[src/rtl/mux4to1_sel.sv]
`timescale 1ns/1ps
// -----------------------------------------------------------------------------
// mux4to1_sel
//
// Purpose:
//   Single-bit 4:1 multiplexer with a purely combinational data path, plus
//   clocked bookkeeping around the select:
//     - a registered copy of the mux output,
//     - the select value registered,
//     - a one-cycle pulse whenever the select differs from last cycle's value,
//     - a saturating count of select changes.
//   The select is formed as {s1, s0}.
//
// Build option:
//   MUX4TO1_SEL_OUTREG_EN - when defined, out is driven from the output
//   register, which gives one cycle of latency and 0 during reset. When it is
//   undefined, out is the combinational mux. The port list and the behaviour
//   of out_q, sel_q, sel_chg and sel_cnt are identical in both builds.
//
// Parameters:
//   CNT_W   width of sel_cnt (1..32)
//
// Ports:
//   clk      in   rising-edge clock for all registers
//   rst      in   synchronous, active-high reset
//   s0, s1   in   select bits (s1 is the MSB)
//   in0..in3 in   data inputs for select 00/01/10/11
//   out      out  mux output (combinational, or registered with the option)
//   out_q    out  out registered one cycle
//   sel_q    out  {s1,s0} registered one cycle
//   sel_chg  out  one-cycle pulse when the select changed
//   sel_cnt  out  saturating count of select changes
// -----------------------------------------------------------------------------
module mux4to1_sel #(
    parameter int CNT_W = 8
) (
    input  logic             clk,
    input  logic             rst,
    input  logic             s0,
    input  logic             s1,
    input  logic             in0,
    input  logic             in1,
    input  logic             in2,
    input  logic             in3,
    output logic             out,
    output logic             out_q,
    output logic [1:0]       sel_q,
    output logic             sel_chg,
    output logic [CNT_W-1:0] sel_cnt
);

    localparam logic [CNT_W-1:0] CNT_MAX  = {CNT_W{1'b1}};
    localparam logic [CNT_W-1:0] CNT_ZERO = {CNT_W{1'b0}};
    localparam logic [CNT_W-1:0] CNT_ONE  = CNT_W'(1);

    logic [1:0]       sel_s;
    logic             mux_s;

    logic             out_reg_q;
    logic             out_reg_d;
    logic [1:0]       sel_reg_q;
    logic [1:0]       sel_reg_d;
    logic             chg_reg_q;
    logic             chg_reg_d;
    logic [CNT_W-1:0] cnt_reg_q;
    logic [CNT_W-1:0] cnt_reg_d;

    assign sel_s = {s1, s0};

    // Data-path mux; an X/Z select bit matches no item and falls to the X default.
    always_comb begin
        mux_s = 1'b0;
        case (sel_s)
            2'b00:   mux_s = in0;
            2'b01:   mux_s = in1;
            2'b10:   mux_s = in2;
            2'b11:   mux_s = in3;
            default: mux_s = 1'bx;
        endcase
    end

    // Next-state for the bookkeeping registers.
    always_comb begin
        out_reg_d = mux_s;
        sel_reg_d = sel_s;
        // Kept as a plain expression so an unknown select yields an unknown pulse.
        chg_reg_d = (sel_s != sel_reg_q);
        cnt_reg_d = cnt_reg_q;
        // An unknown change flag takes the else branch, so the count holds.
        if (chg_reg_d && (cnt_reg_q != CNT_MAX)) begin
            cnt_reg_d = cnt_reg_q + CNT_ONE;
        end else begin
            cnt_reg_d = cnt_reg_q;
        end
    end

    // Bookkeeping registers with synchronous reset taking priority.
    always_ff @(posedge clk) begin
        if (rst) begin
            out_reg_q <= 1'b0;
            sel_reg_q <= 2'b00;
            chg_reg_q <= 1'b0;
            cnt_reg_q <= CNT_ZERO;
        end else begin
            out_reg_q <= out_reg_d;
            sel_reg_q <= sel_reg_d;
            chg_reg_q <= chg_reg_d;
            cnt_reg_q <= cnt_reg_d;
        end
    end

    assign out_q   = out_reg_q;
    assign sel_q   = sel_reg_q;
    assign sel_chg = chg_reg_q;
    assign sel_cnt = cnt_reg_q;

`ifdef MUX4TO1_SEL_OUTREG_EN
    assign out = out_reg_q;
`else
    assign out = mux_s;
`endif

endmodule

[config.mk]
export PLATFORM = asap7
export DESIGN_NAME = mux4to1_sel
export DESIGN_NICKNAME = d
export VERILOG_FILES = /design/src/rtl/mux4to1_sel.sv
export SDC_FILE = /design/constraint.sdc
export NUM_CORES = 1
export LEC_CHECK = 0
export BUFFER_PORTS_ARGS = -buffer_cell BUFx4_ASAP7_75t_R
export CAP_MARGIN = 20
export CORE_AREA = 1.5 1.5 6 6.2
export CORNER = BC
export DETAILED_ROUTE_END_ITERATION = 12
export DIE_AREA = 0 0 7.5 7.7
export MAX_ROUTING_LAYER = M5
export PLACE_DENSITY = 0.73
export SYNTH_ARGS = -nofsm -noshare
export SYNTH_HDL_FRONTEND = slang
export SYNTH_SLANG_ARGS = --single-unit
export TNS_END_PERCENT = 100
[constraint.sdc]
# times in ps, capacitances in fF
create_clock -name clk -period 220 [get_ports clk]
set_clock_uncertainty 5 [all_clocks]
set_input_delay 33 -clock clk [delete_from_list [all_inputs] [get_ports clk]]
set_output_delay 33 -clock clk [all_outputs]
set_load 2 [all_outputs]
==> impl_metrics.csv, run 1 <==
group,metric,value,unit
logic_synthesis,ys_top_cells_by_area,"DFFHQNx1, INVx1, OR3x1",
logic_synthesis,async_flop_share,0,%
drt,routed_wl,169,um
power,p_leak,0.00733,uW
floorplan,start_util,47.0,%
final_layout,antenna-diode-count,0,
drt,antenna_left,0,
job,maxCapViolations,0,
logic_synthesis,synth_top_area_share,38.5,%
placed_design,portBuffers,20,
timing,rsz0062_at_grt,"false",
logic_synthesis,syn_area_per_cell,0.120,sq um
drt,drcViolationCount,0,
floorplan,design.core.area,19.4,sq um
worst_setup_path,criticalPathCategory,"flip-flop to flip-flop",
logic_synthesis,ys_types,22,
clock_network,cts_tree,"built",
clock_network,cts-hold-fix-buffers,0,
power,intPower,137,uW
final_layout,layout-drive-gt1-share,42.3,%
power,power.switching,48.2,uW
power,p_comb_share,19.9,%
global_routing,grt_max_degree,9,
placed_design,hpwl,137,um
logic_synthesis,synth_area,9.10,sq um
worst_hold_path,hold_class,"primary input to flip-flop",
timing,layout_min_cycle_time,164,ps
clock_network,clock-sinks,12,
worst_setup_path,crit_fanout,7,
final_layout,syn_to_final_growth,33.2,%
timing,worst_pin_slew,46.5,ps
floorplan,boundaryPins,21,
timing,finalMaxSlewViolations,0,
drt,dr_wl_m4,15,um
global_routing,grt_pass1_wl,294,um
clock_network,cts_max_level,1,
power,switching_share,26.0,%
clock_network,clk_pin_slew_worst_paths,17,ps
floorplan,die_area,57.8,sq um
timing,whs,12.5,ps
timing,timing.setup.tns,0,ps
power,pwr-share-seq,48.8,%
global_routing,grt_pass1_vias,684,
clock_network,clk_latency,30,ps
logic_synthesis,ys_seq_area_share,38.5,%
power,total_power,185,uW
floorplan,rows,16,
timing,finalHoldViolCount,0,
worst_setup_path,worstPathRequired,243,ps
placed_design,gp_congestion,0.534,
clock_network,cts_resized,0,
logic_synthesis,synth.net_count,84,
status,status,"finished clean",
worst_setup_path,startpoint,"sel_cnt[1]",
power,irDropWorstVdd,4470,uV
clock_network,cts.path.max_buffers,2,
clock_network,cts_inserted_buffers,3,
logic_synthesis,synth_largest_area_cell,"DFFHQNx1",
worst_setup_path,setup.worst_path.start_class,"flip-flop",
timing,setup_viol,0,
floorplan,die_x,7.50,um
worst_setup_path,r2r_start,"sel_cnt[1]",
floorplan,chipHeight,7.70,um
worst_setup_path,worstSetupEndpointType,"flip-flop",
drt,via_count,655,
timing,slew_headroom,85.5,%
drt,drt_iter0_drc,9,
power,power.density,15300,mW/mm^2
drt,vias_per_cell,5.08,
global_routing,grt_overflow_total,0,
clock_network,cts-root-buf,"BUFx2",
drt,wl_m3,75,um
worst_setup_path,worstPathArrival,187,ps
power,pwr-share-clk,31.2,%
timing,timing.final.crit_share,74.5,%
drt,m2_length,65,um
global_routing,grt.total_usage,5.21,%
worst_hold_path,worstHoldStart,"rst",
logic_synthesis,synth_cells,76,
logic_synthesis,synthFlopType,"DFFHQNx1",
logic_synthesis,yosys_register_bits,12,
logic_synthesis,synth.yosys.warnings,1,
drt,dr.pass1.iters,3,
drt,wire_per_inst,1.31,um
timing,max_clock_freq,6.10,GHz
clock_network,postCtsSetupBuffers,0,
final_layout,nNetsFinal,106,
flip-flops by register name, indices dropped and copies added (netlist names):
register / cells
out_q: 1
sel_q: 2
sel_cnt: 8
sel_chg: 1
through the flow:
stage               utilization (%)  instances  setup slack, ps  cell area, sq um
global placement               60.8        125             53.8              11.8
CTS                            62.6        129             56.6              12.1
floorplan                         -         76             62.4              9.10
global route                   62.6        129             51.7              12.1
finish                         62.6        129             56.1              12.1
detailed placement             60.8        125             52.6              11.8
layer usage:
layer  vias to the layer above  GRT usage [%]  share of wire [%]
M6                           0              -                  0
M2                         323           7.27                 38
M4                          13           2.47                8.9
M3                          32           7.39                 44
M5                           0           2.65                6.5
M1                         287              -                  -
M7                           -              -                  0
cell usage after synthesis, types with 2 or more instances:
library cell  number
AND2x2             4
AND3x1             2
AND3x2             2
AO21x1             2
AOI211x1           2
BUFx2              2
DFFHQNx1          12
INVx1             17
NAND2x1            5
NOR2x1             4
OA211x2            4
OA21x2             2
OR3x1              7
OR4x1              2
XOR2x2             2
worst paths after layout:
check	to	slack, ps	cells after the start
max	sel_cnt[6]	56	4
min	sel_cnt[3]	13	2
max reg2reg	sel_cnt[6]	56	4
min reg2reg	sel_cnt[2]	39	1
layout by cell type (no fill, tap or decap), drive strengths merged:
cell type,instances
DFFHQN,12
AND4,2
OA211,4
AND2,5
OAI22,1
AO21,2
OR4,2
BUF,24
AND3,4
INV,17
NAND2,5
OR3,7
XOR2,2
OAI21,1
OA21,2
AOI211,2
NOR2,4
OR2,1
cells by family after synthesis:
kind of cell,share of synthesized area (%)
AO/OA/AOI/OAI,16.0
flip-flops,38.5
AND/OR/NAND/NOR,30.6
buffers and inverters,11.4
XOR/XNOR,3.53
critical path, stage by stage, from the launching register on:
cell and delay, ps:
DFFHQNx1 49, OR4x1 34, AO21x1 31, OR3x1 28, AND2x4 15
area by class of cell:
cell class                 instances  area (sq um)
clock buffer                       4         0.335
timing repair buffer              20          2.04
inverter                          17         0.744
sequential                        12          3.50
multi-input combinational         44          4.56
tap                               32         0.933
fill                             102          7.25
power by group through the flow:
stage | clock network, uW | registers, uW | logic [uW]
finish | 57.9 | 90.6 | 37.0
global route | 61.0 | 90.9 | 38.7
CTS | 58.7 | 90.6 | 37.4
detailed placement | 0 | 93.4 | 37.2
global placement | 0 | 93.4 | 37.2
floorplan | 0 | 93.1 | 22.1
No activity file was read; power rests on OpenSTA's default activity.
==> run 2: changes to the inputs <==
ABC_AREA = 1   (was unset)
CORE_AREA = 1.5 1.5 6.4 6.6   (was 1.5 1.5 6 6.2)
DIE_AREA = 0 0 7.9 8.1   (was 0 0 7.5 7.7)
PLACE_DENSITY = 0.72   (was 0.73)
clock period = 161 ps   (was 220 ps; I/O delays follow)
==> run 2 against run 1 <==
Effect of this change:
- total power is 48% higher
- via count is 16% higher
- core utilization is 2.5 points higher
- worst hold slack worse by 8.1 ps
- sequential cell count stayed put
- first-iteration DRC count is 56% lower
- critical path depth is 1 lower
- cell count is 22% higher
- sequential share of layout area is 6.0 points lower
- register-to-register slack worse by 44 ps
- combinational power is 110% higher
- area after synthesis is 21% higher
==> impl_metrics.csv, run 2 <==
group,metric,value,unit
logic_synthesis,synth_top_area_share,31.8,%
job,maxCapViolations,0,
timing,rsz0062_at_grt,"false",
global_routing,grt_overflow_total,0,
drt,vias_per_cell,4.85,
logic_synthesis,yosysMostFrequentCell,"INVx1",
drt,via_count,761,
clock_network,clk_latency,30,ps
logic_synthesis,yosys-top-cells-count,"INVx1, DFFHQNx1, NAND2x1",
floorplan,rows,18,
timing,finalHoldViolCount,0,
drt,dr.pass1.iters,2,
timing,slew_headroom,88.7,%
clock_network,postCtsSetupBuffers,2,
power,p_leak,0.0100,uW
final_layout,largest_reg_flops,8,
floorplan,chipHeight,8.10,um
final_layout,nNetsFinal,130,
clock_network,cts-root-buf,"BUFx2",
logic_synthesis,ys_types,16,
logic_synthesis,synth.yosys.warnings,1,
logic_synthesis,yosys_register_bits,12,
placed_design,hpwl,176,um
worst_setup_path,critical-path-slowest-cell,"DFFHQNx1",
worst_setup_path,worstPathArrival,129,ps
clock_network,clock-sinks,12,
floorplan,boundaryPins,21,
timing,setup_viol,0,
worst_hold_path,hold_class,"primary input to flip-flop",
global_routing,grt.total_usage,5.48,%
clock_network,cts_resized,0,
power,power.density,17900,mW/mm^2
timing,layout_min_cycle_time,158,ps
clock_network,cts-hold-fix-buffers,0,
logic_synthesis,synth_largest_area_cell,"DFFHQNx1",
floorplan,design.core.area,23.6,sq um
timing,worst_pin_slew,36.0,ps
placed_design,portBuffers,20,
final_layout,fin_util,65.1,%
logic_synthesis,syn_area_per_cell,0.128,sq um
global_routing,grt_max_degree,10,
drt,drt_iter0_drc,4,
clock_network,cts_tree,"built",
logic_synthesis,ys_top_cells_by_area,"DFFHQNx1, OAI21x1, NAND2x1",
final_layout,final_common_cell,"BUFx4",
timing,layout_setup_ws,2.85,ps
timing,timing.setup.tns,0,ps
clock_network,clk_pin_slew_worst_paths,18,ps
placed_design,gp_congestion,0.543,
final_layout,antenna-diode-count,0,
worst_setup_path,cpPeakStageDelay,45,ps
power,irDropWorstVdd,5320,uV
final_layout,syn_to_final_growth,39.7,%
floorplan,start_util,46.6,%
worst_setup_path,setup.worst_path.start_class,"flip-flop",
logic_synthesis,ys_seq_area_share,31.8,%
worst_setup_path,critical_path.cell_chain,"BUFx3 -> INVx1 -> BUFx4",
drt,wire_per_inst,1.25,um
logic_synthesis,synth_cells,86,
clock_network,cts_inserted_buffers,3,
status,status,"finished clean",
floorplan,die_x,7.90,um
floorplan,die_area,64.0,sq um
final_layout,layout_common_cells,"BUFx4, INVx1, BUFx3",
clock_network,cts.path.max_buffers,2,
placed_design,pre_cts_slack,11.2,ps
clock_network,cts_max_level,1,
drt,antenna_left,0,
logic_synthesis,synth_area,11.0,sq um
logic_synthesis,synthFlopType,"DFFHQNx1",
final_layout,fillers,133,
logic_synthesis,synth.net_count,94,
timing,finalMaxSlewViolations,0,
drt,routed_wl,197,um
worst_setup_path,worstSetupEndpointType,"primary output",
final_layout,layout-drive-gt1-share,46.3,%
worst_setup_path,worstPathRequired,132,ps
worst_setup_path,crit_fanout,3,
worst_setup_path,criticalPathCategory,"flip-flop to primary output",
global_routing,grt_pass1_vias,820,
timing,max_clock_freq,6.32,GHz
drt,drcViolationCount,0,
global_routing,grt_pass1_wl,335,um
timing,timing.final.crit_share,98.2,%
logic_synthesis,async_flop_share,0,%
-- run 2: changes by cell type after synthesis, sizes merged, moves of 5 or more --
cell	previous run	this run
AOI21	0	5
NAND2	5	12
OAI21	1	9
NOR2	4	16
OR3	7	1
-- run 2: area by class of cell --
cell class	count	area (sq um)	share of cell area, %
repair buffers	32	3.09	20.1
multi-input cells	58	6.77	44.0
well taps	36	1.05	6.82
inverters	15	0.671	4.36
clock buffers	4	0.292	1.90
flip-flops and latches	12	3.51	22.8
-- run 2: logic make-up after synthesis --
| family | after synthesis | synth area share [%] |
|---|---|---|
| AO/OA/AOI/OAI | 16 | 16.7 |
| AND/OR/NAND/NOR | 36 | 36.0 |
| XOR/XNOR | 6 | 8.74 |
| buffers and inverters | 16 | 6.75 |
| flip-flops | 12 | 31.8 |
-- run 2: report_power, final --
group | internal, uW | switching (uW)
sequential | 120 | 4.94
combinational | 41.2 | 38.0
clock | 33.0 | 38.4
total | 194 | 81.4
-- run 2: path summary, 6_finish.rpt --
check                                start    endpoint  slack, ps  cells after the start
worst max-delay path            sel_cnt[0]  sel_cnt[0]          3                      3
worst min-delay path                   rst  sel_cnt[3]          4                      2
worst max register to register  sel_cnt[4]  sel_cnt[0]         12                      7
worst min register to register  sel_cnt[7]  sel_cnt[7]         45                      2
-- run 2: critical path, delay by kind of cell (launching register included) --
| kind | cells | cell delay [ps] |
|---|---|---|
| buffers and inverters | 3 | 54 |
| DFF | 1 | 45 |
-- run 2: metrics by stage --
stage	hold WS, ps	cell area (sq um)	total power (uW)	std cells
final	4.41	15.4	275	157
after CTS	4.31	15.4	277	157
after detailed placement	38.9	14.9	208	151
after global routing	3.96	15.4	284	157
after global placement	39.0	14.9	208	151
after floorplan	21.0	11.0	179	86
-- run 2: metal layers --
metal  vias to the layer above  track usage (%)  wire length, um
M4                          18             1.60                9
M3                          29             8.60              101
M7                           -                -                0
M6                           0                -                0
M2                         382             7.88               70
M1                         332                -                -
M5                           0             2.43               16
==> run 3: changes to the inputs <==
BUFFER_PORTS_ARGS = unset   (was -buffer_cell BUFx4_ASAP7_75t_R)
CAP_MARGIN = 10   (was 20)
DONT_BUFFER_PORTS = 1   (was unset)
PLACE_DENSITY = 0.64   (was 0.72)
==> run 3 against run 2 <==
Effect of this change:
- worst hold slack worse by 3.0 ps
- total power down 6.7%
- wire length shrank 7.1%
- critical path type is now flip-flop to flip-flop
- highest routed layer unchanged
==> impl_metrics.csv, run 3 (synthesis results as in run 2) <==
group,metric,value,unit
status,status,"finished clean",
final_layout,layout_common_cells,"INVx1, NAND2x1, DFFHQNx1",
clock_network,cts_tree,"built",
floorplan,chipHeight,8.10,um
drt,via_count,706,
floorplan,rows,18,
timing,timing.setup.tns,0,ps
placed_design,dp.cells,131,
clock_network,cts-root-buf,"BUFx2",
power,pwr-share-seq,48.5,%
global_routing,grt.total_usage,5.22,%
final_layout,nNetsFinal,111,
drt,dr.pass1.iters,2,
final_layout,layout-drive-gt1-share,36.3,%
floorplan,start_util,46.6,%
power,pwr-share-clk,27.8,%
power,irDropWorstVdd,5960,uV
global_routing,grt_overflow_total,0,
drt,drcViolationCount,0,
timing,finalMaxSlewViolations,0,
final_layout,antenna-diode-count,0,
global_routing,grt_max_degree,10,
timing,rsz0062_at_grt,"false",
final_layout,regArea,3.51,sq um
clock_network,cts-hold-fix-buffers,3,
drt,vias_per_cell,5.12,
placed_design,placed_area,12.9,sq um
timing,worst_pin_slew,40.3,ps
clock_network,clk_pin_slew_worst_paths,18,ps
clock_network,cts.path.max_buffers,2,
floorplan,die_x,7.90,um
final_layout,fillers,122,
job,maxCapViolations,0,
clock_network,postCtsSetupBuffers,0,
timing,finalHoldViolCount,0,
floorplan,die_area,64.0,sq um
global_routing,grt_pass1_vias,725,
clock_network,clk_latency,31,ps
worst_setup_path,setup.worst_path.start_class,"flip-flop",
clock_network,cts_inserted_buffers,3,
power,p_comb_share,23.7,%
placed_design,gp_congestion,0.542,
drt,wire_per_inst,1.33,um
worst_setup_path,worstSetupEndpointType,"flip-flop",
worst_hold_path,hold_class,"primary input to flip-flop",
clock_network,clock-sinks,12,
drt,routed_wl,183,um
final_layout,final_common_cell,"INVx1",
worst_setup_path,criticalPathCategory,"flip-flop to flip-flop",
worst_setup_path,crit_fanout,6,
global_routing,grt_pass1_wl,317,um
clock_network,cts_resized,0,
drt,antenna_left,0,
placed_design,hpwl,156,um
clock_network,cts_max_level,1,
final_layout,final_cells,138,
power,p_leak,0.00815,uW
power,power.switching,77.7,uW
placed_design,portBuffers,0,
timing,timing.final.crit_share,93.2,%
power,total_power,257,uW
floorplan,design.core.area,23.6,sq um
worst_setup_path,worstPathArrival,167,ps
power,switching_share,30.2,%
final_layout,largest_reg_flops,8,
final_layout,stdcell_area,13.4,sq um
drt,drt_iter0_drc,14,
power,power.density,19200,mW/mm^2
power,intPower,179,uW
worst_setup_path,worstPathRequired,178,ps
final_layout,multiInputGateArea,6.77,sq um
timing,layout_min_cycle_time,150,ps
timing,max_clock_freq,6.66,GHz
floorplan,boundaryPins,21,
final_layout,syn_to_final_growth,21.6,%
timing,setup_viol,0,
timing,slew_headroom,87.4,%
[run 3: changes by cell type in the layout (fill, tap and decap cells not counted)]
cell   previous run  this run
BUFx2             4         7
BUFx3            12        10
BUFx4            20         0
[run 3: cell type report]
cell class | count | area share (%)
clock buffer | 4 | 2.18
inverter | 15 | 5.01
multi-input combinational | 58 | 50.5
sequential | 12 | 26.3
tap | 36 | 7.84
timing repair buffer | 13 | 8.17
[run 3: layer usage]
layer	vias to the layer above	GRT usage [%]	wire [um]
M3	33	7.64	85
M2	358	7.43	61
M5	0	3.01	22
M6	0	-	0
M4	21	1.67	13
M1	294	-	-
M7	-	-	0
[run 3: worst paths after layout]
check	start	endpoint	slack, ps	cells after the start
worst max-delay path	sel_cnt[1]	sel_cnt[3]	11	6
worst min-delay path	s1	sel_q[1]	1	3
worst max register to register	sel_cnt[1]	sel_cnt[3]	11	6
worst min register to register	sel_cnt[7]	sel_cnt[7]	45	2
[run 3: power by group through the flow]
stage	sequential (uW)	combinational [uW]	clock (uW)
global route	125	64.1	76.4
finish	124	61.0	71.3
floorplan	129	50.3	0
CTS	125	61.8	72.8
global placement	128	57.8	0
detailed placement	128	58.0	0
[run 3: worst max-delay path: stages, from the launching register on]
cell	delay (ps)
DFFHQNx1	47
NOR2x2	19
NAND2x2	18
NOR2x2	14
NOR2x2	17
NAND2x1	10
AOI21x1	9
[run 3: metrics by stage]
stage | util, % | hold WS, ps | worst slack [ps]
final | 56.7 | 1.44 | 10.9
after global routing | 56.7 | 1.31 | 3.75
after CTS | 56.7 | 1.09 | 11.0
after detailed placement | 54.5 | 15.1 | 7.66
after global placement | 54.5 | 14.9 | 11.1
after floorplan | - | 21.0 | 1.52
